===== src/rtl/pipe_pkg.sv =====
// Shared types and defaults for the execute-stage pipeline register.
// Optional perf counters are enabled by defining PIPE_EXEC_PERF_EN.
package pipe_pkg;

    localparam int DEF_LANES  = 4;
    localparam int DEF_LANE_W = 32;
    localparam int DEF_REG_AW = 4;
    localparam int DATA_W     = DEF_LANES * DEF_LANE_W;

    typedef struct packed {
        logic       wmem;
        logic       rmem;
        logic       wreg;
        logic       wpc;
        logic       cond_en;
        logic       imm_f;
        logic [1:0] jmp;
        logic [2:0] alu_ins;
        logic [1:0] extnd_sel;
    } ctrl_t;

    localparam ctrl_t CTRL_ZERO = '0;

    typedef struct packed {
        ctrl_t                  ctrl;
        logic [DATA_W-1:0]      ra;
        logic [DATA_W-1:0]      rb;
        logic [DEF_REG_AW-1:0]  rs1;
        logic [DEF_REG_AW-1:0]  rs2;
        logic [DEF_REG_AW-1:0]  rd;
    } entry_t;

    function automatic logic [31:0] sat_inc(input logic [31:0] v);
        return (v == 32'hFFFF_FFFF) ? v : v + 32'd1;
    endfunction

endpackage


===== src/rtl/pipe_exec_stage.sv =====
// Execute-stage pipeline register: two-entry skid buffer, flush on jump.
// Define PIPE_EXEC_PERF_EN to add saturating bubble/stall counters.
module pipe_exec_stage
    import pipe_pkg::*;
#(
    parameter int LANES  = DEF_LANES,
    parameter int LANE_W = DEF_LANE_W,
    parameter int REG_AW = DEF_REG_AW
) (
    input  logic                    clk,
    input  logic                    rst,
    input  logic                    flush,
    input  logic                    in_valid,
    output logic                    in_ready,
    input  ctrl_t                   in_ctrl,
    input  logic [LANES*LANE_W-1:0] in_ra,
    input  logic [LANES*LANE_W-1:0] in_rb,
    input  logic [REG_AW-1:0]       in_rs1,
    input  logic [REG_AW-1:0]       in_rs2,
    input  logic [REG_AW-1:0]       in_rd,
    output logic                    out_valid,
    input  logic                    out_ready,
    output ctrl_t                   out_ctrl,
    output logic [LANES*LANE_W-1:0] out_ra,
    output logic [LANES*LANE_W-1:0] out_rb,
    output logic [REG_AW-1:0]       out_rs1,
    output logic [REG_AW-1:0]       out_rs2,
    output logic [REG_AW-1:0]       out_rd
`ifdef PIPE_EXEC_PERF_EN
    ,
    output logic [31:0]             bubble_cnt,
    output logic [31:0]             stall_cnt
`endif
);

    entry_t main_q, main_d;
    entry_t skid_q, skid_d;
    logic   main_valid_q, main_valid_d;
    logic   skid_valid_q, skid_valid_d;
    entry_t in_entry;
    logic   drain;
    logic   in_fire;

    always_comb begin
        in_entry      = '0;
        in_entry.ctrl = in_ctrl;
        in_entry.ra   = in_ra;
        in_entry.rb   = in_rb;
        in_entry.rs1  = in_rs1;
        in_entry.rs2  = in_rs2;
        in_entry.rd   = in_rd;
    end

    // in_ready comes straight from a flop, so out_ready never reaches it.
    assign in_ready = !skid_valid_q;
    assign in_fire  = in_valid && !skid_valid_q;
    assign drain    = !main_valid_q || out_ready;

    always_comb begin
        main_d       = main_q;
        skid_d       = skid_q;
        main_valid_d = main_valid_q;
        skid_valid_d = skid_valid_q;

        if (flush) begin
            main_valid_d = 1'b0;
            skid_valid_d = 1'b0;
        end else if (drain) begin
            if (skid_valid_q) begin
                main_d       = skid_q;
                main_valid_d = 1'b1;
                skid_valid_d = 1'b0;
                if (in_fire) begin
                    skid_d       = in_entry;
                    skid_valid_d = 1'b1;
                end
            end else begin
                main_valid_d = in_fire;
                if (in_fire) begin
                    main_d = in_entry;
                end
            end
        end else if (in_fire) begin
            skid_d       = in_entry;
            skid_valid_d = 1'b1;
        end
    end

    always_ff @(posedge clk) begin
        if (!rst) begin
            main_q       <= '0;
            skid_q       <= '0;
            main_valid_q <= 1'b0;
            skid_valid_q <= 1'b0;
        end else begin
            main_q       <= main_d;
            skid_q       <= skid_d;
            main_valid_q <= main_valid_d;
            skid_valid_q <= skid_valid_d;
        end
    end

    // Control is gated so a bubble can never fire a write, jump or memory op.
    assign out_valid = main_valid_q;
    assign out_ctrl  = main_valid_q ? main_q.ctrl : CTRL_ZERO;
    assign out_ra    = main_q.ra;
    assign out_rb    = main_q.rb;
    assign out_rs1   = main_q.rs1;
    assign out_rs2   = main_q.rs2;
    assign out_rd    = main_q.rd;

`ifdef PIPE_EXEC_PERF_EN
    logic [31:0] bubble_cnt_q, bubble_cnt_d;
    logic [31:0] stall_cnt_q, stall_cnt_d;

    always_comb begin
        bubble_cnt_d = bubble_cnt_q;
        stall_cnt_d  = stall_cnt_q;
        if (!main_valid_q) begin
            bubble_cnt_d = sat_inc(bubble_cnt_q);
        end else if (!out_ready) begin
            stall_cnt_d = sat_inc(stall_cnt_q);
        end
    end

    always_ff @(posedge clk) begin
        if (!rst) begin
            bubble_cnt_q <= '0;
            stall_cnt_q  <= '0;
        end else begin
            bubble_cnt_q <= bubble_cnt_d;
            stall_cnt_q  <= stall_cnt_d;
        end
    end

    assign bubble_cnt = bubble_cnt_q;
    assign stall_cnt  = stall_cnt_q;
`endif

endmodule

===== config.mk =====
export PLATFORM = ihp-sg13g2
export DESIGN_NAME = pipe_exec_stage
export DESIGN_NICKNAME = d
export VERILOG_FILES = /design/src/rtl/pipe_pkg.sv /design/src/rtl/pipe_exec_stage.sv
export SDC_FILE = /design/constraint.sdc
export NUM_CORES = 1
export LEC_CHECK = 0
export BUFFER_PORTS_ARGS = -buffer_cell sg13g2_buf_2
export CAP_MARGIN = 20
export CORE_MARGIN = 20
export CORE_UTILIZATION = 46
export DETAILED_ROUTE_END_ITERATION = 10
export PLACE_DENSITY = 0.7
export SYNTH_ARGS = -nofsm -noshare
export SYNTH_HDL_FRONTEND = slang
export SYNTH_SLANG_ARGS = --single-unit

===== constraint.sdc =====
create_clock -name clk -period 1 [get_ports clk]
set_input_delay 0.1 -clock clk [delete_from_list [all_inputs] [get_ports clk]]
set_output_delay 0.1 -clock clk [all_outputs]
set_load 0.02 [all_outputs]

==> run_results.csv, run 1 <==
group,metric,value,unit
synth,post-synth-top-area-cell,"dfrbpq_1",
floorplan,die_w,396.1,µm
power,p_per_area,701.2,mW/mm²
routing,first_pass_iters,5,
layout,layout-drive-gt1-share,0.2291,
global_routing,grt_pass1_vias,25480,
timing,finClkSkew,0.01886,ns
placed_design,gp_congestion,0.6110,
synth,synth.distinct_cells,18,
power,power,0.05905,W
timing,fin_ws,-0.1706,ns
power,leakage,3500,nW
global_routing,grt_usage,0.1032,
synth,syn_inst,3048,
setup_path,criticalPathCategory,"reg -> reg",
clock_tree,cts_max_level,4,
synth,netlist_top_cells_area,"dfrbpq_1 47%, mux2_1 26%, and2_1 18%",
power,p_int,0.04912,W
layout,layout_commonest_cell,"and2_1",
global_routing,grt_pass1_wl,189.5,mm
power,combinationalPowerShare,0.103,
global_routing,overflow,0,
timing,tns,-59.11,ns
setup_path,cp.arrival,1.38,ns
layout,nFillCells,5338,
setup_path,crit_path_start_kind,"flip-flop",
timing,hold_ws,0.2422,ns
timing,finalHoldViolations,0,
timing,rsz0062_at_grt,"yes",
run_status,violations,"max-fanout violations, negative setup slack",
setup_path,end_kind,"flip-flop",
power,power.switching,0.009928,W
timing,post-route-min-period,1.171,ns
routing,routed_wl,132.8,mm
setup_path,crit_path_max_fanout,8,
floorplan,start_util,0.4666,
placed_design,place.detailed.hpwl,95.54,mm
hold_path,hp-class,"in -> reg",
flow_run,drv_cap,0,
timing,worst_pin_slew,0.2066,ns
clock_tree,cts_made_buffers,88,
setup_path,path_cells,"nand2b_2 > nor4_2 > buf_2 > buf_8 > buf_16 > buf_16 > buf_16 > mux2_1",
power,ir_worst_vdd,0.01820,V
routing,ant_nets,0,
floorplan,taps,0,
synth,avgSynthCellArea,19.14,µm²
timing,relSlewSlack,0.9176,
power,seq_power_share,0.536,
placed_design,port_buffers,568,
timing,drv_fanout,1,
clock_tree,cts_root_buf,"buf_16",
layout,layout_common_cells,"1128 x and2_1, 843 x mux2_1, 598 x buf_2",
setup_path,crit_required,1.21,ns
routing,routedLengthmetal2,71.69,mm
timing,setup_viol,560,
floorplan,core_area,0.1250,mm²
layout,multi_input_area,0.02572,mm²
layout,syn_to_final_growth,44.34,%
floorplan,die_h,396.1,µm
synth,ys_ff_latch,564,
routing,detail_route.wl_per_cell,29.01,µm
floorplan,io_pins,569,
setup_path,crit_slowest_cell,"dfrbpq_2",
timing,drv_slew,0,
clock_tree,numClockSinks,564,
synth,synth_warnings,1,
setup_path,crit_top_cell,"buf_16",
run_status,run_status,"complete, but fails checks",
timing,max_freq,0.8543,GHz
power,swShare,0.1681,
clock_tree,cts_tree,"done",
floorplan,die_area,0.1569,mm²
global_routing,antenna_found_initial,0,
routing,drtIter0Drc,1071,
routing,vias,23970,
layout,fin_nets,4857,
layout,antenna_cells,0,
global_routing,grt_max_degree,17,
routing,via_per_inst,5.235,
synth,netlist_area,0.05834,mm²
timing,period_share,1.171,
layout,ff_latch_area,0.02765,mm²
clock_tree,clkTransAtPathRegs,0.03,ns
clock_tree,clockBufferDepth,3,
routing,metal4_length,2.744,mm
power,clkPwrFrac,0.361,
synth,yosys.area.top_type_share,0.4736,
routing,wl_metal3,58.40,mm
clock_tree,clk_latency,0.35,ns
routing,drc,0,
setup_path,cp_slowest_stage_delay,0.20,ns
synth,ys_seq_area_frac,0.4736,
floorplan,placementRows,93,
cells by family (layout without fill, tap and decap cells):
kind of cell	Yosys count	in the layout	synth area share
muxes	843	843	0.2622
AOI/OAI and AO/OA	1	1	0.0001555
DFF	564	564	0.4736
and+or+nand+nor	1144	1144	0.1782
buffers and inverters	495	1463	0.08566
other	1	564	0.0001244
power groups by stage:
stage / Clock (W) / Combinational [W] / Sequential [W]
floorplan: 0 / 0.00297 / 0.0317
global placement: 0 / 0.00453 / 0.0319
detailed placement: 0 / 0.00455 / 0.0319
CTS: 0.0214 / 0.00568 / 0.0316
global route: 0.0224 / 0.00651 / 0.0317
finish: 0.0213 / 0.00610 / 0.0317
area by class of cell:
cell class,instances,share of cell area
clock buffer,97,0.05225
tie,564,0.04861
timing repair buffer,1363,0.2649
multi-input combinational,1988,0.3054
clock inverter,1,0.0001293
inverter,2,0.0002801
sequential,564,0.3284
per-stage QoR:
step / setup slack [ns] / cell area [µm²] / utilization / cells
4_1_cts: -0.1740 / 81710 / 0.6535 / 4516
2_1_floorplan: -0.04229 / 62420 / - / 3611
5_1_grt: -0.2541 / 84200 / 0.6734 / 4579
3_5_place_dp: -0.5685 / 68750 / 0.5499 / 4113
3_3_place_gp: -0.2789 / 68700 / 0.5494 / 4106
6_report: -0.1706 / 84200 / 0.6734 / 4579
flip-flops by register name (all words and copies together) (netlist names):
name          count
main_q           13
out_ra          128
out_rb          128
out_rd            4
out_rs1           4
out_rs2           4
out_valid         1
skid_q          281
skid_valid_q      1
synth_stat cells:
cell type,n
and2_1,1137
mux2_1,843
dfrbpq_1,564
buf_1,355
buf_8,64
buf_2,49
buf_4,22
buf_16,3
inv_1,2
a21oi_1,1
nand2b_1,1
nand2b_2,1
nand3b_1,1
nor2_1,1
nor3_1,1
nor4_2,1
or2_1,1
tiehi,1
path summary, 6_finish.rpt:
check                      to        start  depth (start not counted)  slack (ns)
setup / recovery  skid_q[161]    out_valid                          8       -0.17
hold / removal    out_rb[127]          rst                          4        0.24
setup reg to reg  skid_q[161]    out_valid                          8       -0.17
hold reg to reg   skid_q[202]  skid_q[202]                          2        0.38
timing repair:
action	CTS	global route
pin swaps	9	3
hold buffers	245	39
setup endpoints to repair	572	593
endpoints found under the hold margin	245	55
resized for setup	306	157
setup buffers	63	35
worst max-delay path: cells and delay by family (launching register included):
kind,cells,cell delay (ns)
buf+inv,5,0.43
flops,1,0.20
mux,1,0.16
simple gates,2,0.24
metal layers:
layer	track usage	vias up	share of wire
Metal5	0	-	0
Metal4	0.001834	0	0.021
Metal3	0.1702	350	0.44
Metal2	0.2481	10920	0.54
Metal1	-	12700	-
Note: power is estimated with default switching activity, not from simulation.
==> run 2: changes to the inputs <==
CORE_UTILIZATION = 52   (was 46)
PLACE_DENSITY = 0.78   (was 0.7)
==> run 2 against run 1 <==
Effect of this change:
- the flow still finishes with violations (max-fanout violations, negative setup slack)
- largest cell class unchanged
- highest routed layer is now Metal5
- design area decreased by 1.9%
- largest power group unchanged
- first-iteration DRC count up 35%
- worst hold slack lost 0.18 ns
- sequential power hardly changed
- critical path type unchanged
==> run_results.csv, run 2 (synthesis gave the netlist of run 1 again) <==
group,metric,value,unit
clock_tree,clkTransAtPathRegs,0.03,ns
global_routing,grt_usage,0.1218,
setup_path,cp-startpoint,"out_valid",
routing,drc,0,
timing,max_freq,0.8221,GHz
setup_path,rr_endpoint,"skid_q[24]",
setup_path,path_cells,"nand2b_2 > nor4_2 > buf_8 > buf_8 > buf_16 > buf_16 > mux2_1",
run_status,violations,"max-fanout violations, negative setup slack",
run_status,run_status,"complete, but fails checks",
setup_path,crit_required,1.23,ns
timing,tns,-71.90,ns
clock_tree,clockBufferDepth,3,
setup_path,crit_path_start_kind,"flip-flop",
timing,drv_fanout,1,
timing,post-route-min-period,1.216,ns
setup_path,endpoint,"skid_q[24]",
routing,first_pass_iters,5,
setup_path,cp.arrival,1.44,ns
routing,vias,25230,
layout,syn_to_final_growth,41.64,%
global_routing,antenna_found_initial,0,
placed_design,gp_congestion,0.6160,
placed_design,post-place-ws,-0.4430,ns
placed_design,port_buffers,568,
timing,hold_ws,0.06153,ns
placed_design,postPlaceCellArea,0.06845,mm²
global_routing,grt_max_degree,17,
global_routing,overflow,0,
floorplan,die_h,374.9,µm
routing,drtIter0Drc,1442,
power,leakage,2695,nW
floorplan,core_area,0.1100,mm²
timing,relSlewSlack,0.9123,
clock_tree,cts_made_buffers,88,
layout,layout_common_cells,"1124 x and2_1, 841 x mux2_1, 600 x buf_2",
clock_tree,cts_max_level,4,
routing,detail_route.wl_per_cell,31.90,µm
clock_tree,cts_tree,"done",
timing,drv_slew,0,
setup_path,crit_slowest_cell,"nor4_2",
setup_path,criticalPathCategory,"reg -> reg",
floorplan,die_area,0.1406,mm²
setup_path,reg2reg_slack,-0.22,ns
timing,setup_viol,576,
flow_run,drv_cap,0,
floorplan,io_pins,569,
floorplan,taps,0,
global_routing,grt_pass1_vias,25690,
setup_path,crit_path_max_fanout,8,
setup_path,r2r_cells,7,
layout,layout-drive-gt1-share,0.2215,
floorplan,die_w,374.9,µm
routing,routed_wl,144.8,mm
timing,finalHoldViolations,0,
setup_path,rr_startpoint,"out_valid",
layout,fin_nets,4816,
global_routing,grt_pass1_wl,199.6,mm
layout,antenna_cells,0,
timing,rsz0062_at_grt,"yes",
floorplan,placementRows,87,
timing,period_share,1.216,
layout,largest-register,"skid_q",
clock_tree,cts_root_buf,"buf_16",
routing,via_per_inst,5.560,
timing,fin_ws,-0.2165,ns
setup_path,path_depth,7,
timing,worst_pin_slew,0.2199,ns
routing,ant_nets,0,
hold_path,hp-class,"in -> reg",
setup_path,critPathBufInv,4,
placed_design,place.detailed.hpwl,94.72,mm
setup_path,end_kind,"flip-flop",
power,ir_worst_vdd,0.01593,V
clock_tree,clk_latency,0.36,ns
timing,finClkSkew,0.03042,ns
layout,layout_commonest_cell,"and2_1",
layout,largest_reg_flops,281,
setup_path,critical_path.top_delay_family,"buffers and inverters",
power,p_per_area,714.4,mW/mm²
setup_path,cp_slowest_stage_delay,0.23,ns
clock_tree,numClockSinks,564,
floorplan,start_util,0.5302,
layout,final_area,0.08263,mm²
run 2: changes by cell type in the layout (fill, tap and decap cells not counted), sizes merged:
cell	before	now
buf	1176	1153
dlygate4sd3	284	266
run 2: area by class of cell:
class	count	area [µm²]
Clock buffer	97	4400
Timing Repair Buffer	1322	20740
Sequential cell	564	27630
Inverter	2	23.59
Fill cell	3861	27390
Tie cell	564	4093
Multi-Input combinational cell	1988	25730
Clock inverter	1	10.89
run 2: routing by layer:
layer   GRT usage  vias to the layer above  part of all wire  routed length (µm)
Metal1          -                    12630                 -                   -
Metal2     0.3055                    11760              0.54               78550
Metal4   0.005832                       18             0.048                6932
Metal5          0                        -           0.00041                  60
Metal3     0.1882                      829              0.41               59220
run 2: power breakdown:
group | switching, W | internal, W | total (W)
sequential | 0.000280 | 0.0314 | 0.0317
combinational | 0.00258 | 0.00345 | 0.00603
clock | 0.00724 | 0.0141 | 0.0213
run 2: repair_timing:
item / CTS / global route
gates resized for setup: 264 / 149
setup buffers: 36 / 47
hold buffers: 227 / 39
pin swaps: 2 / 12
hold endpoints to repair: 228 / 39
setup endpoints to repair: 576 / 577
run 2: worst reg2reg max path: stages (launching register included):
cell and delay, ns:
dfrbpq_2 0.19, nand2b_2 0.07, nor4_2 0.23, buf_8 0.15
buf_8 0.10, buf_16 0.10, buf_16 0.08, mux2_1 0.19
run 2: how the worst min path moves through the flow:
stage / slack, ns / depth (start not counted) / start / end
after global placement: 0.35 / 3 / flush / out_valid
after CTS: 0.00003 / 3 / in_rb[19] / skid_q[31]
after floorplan: 0.22 / 2 / flush / out_valid
after global routing: -0.002 / 3 / in_ra[87] / skid_q[227]
final: 0.06 / 3 / in_ra[36] / skid_q[176]
after detailed placement: 0.35 / 1 / out_rb[65] / out_rb[65]
run 2: through the flow:
stage	std cells	power [W]	utilization
floorplan	3611	0.03472	-
global placement	4098	0.03627	0.6214
detailed placement	4108	0.03635	0.6221
CTS	4468	0.05840	0.7286
global route	4538	0.06033	0.7510
finish	4538	0.05903	0.7510
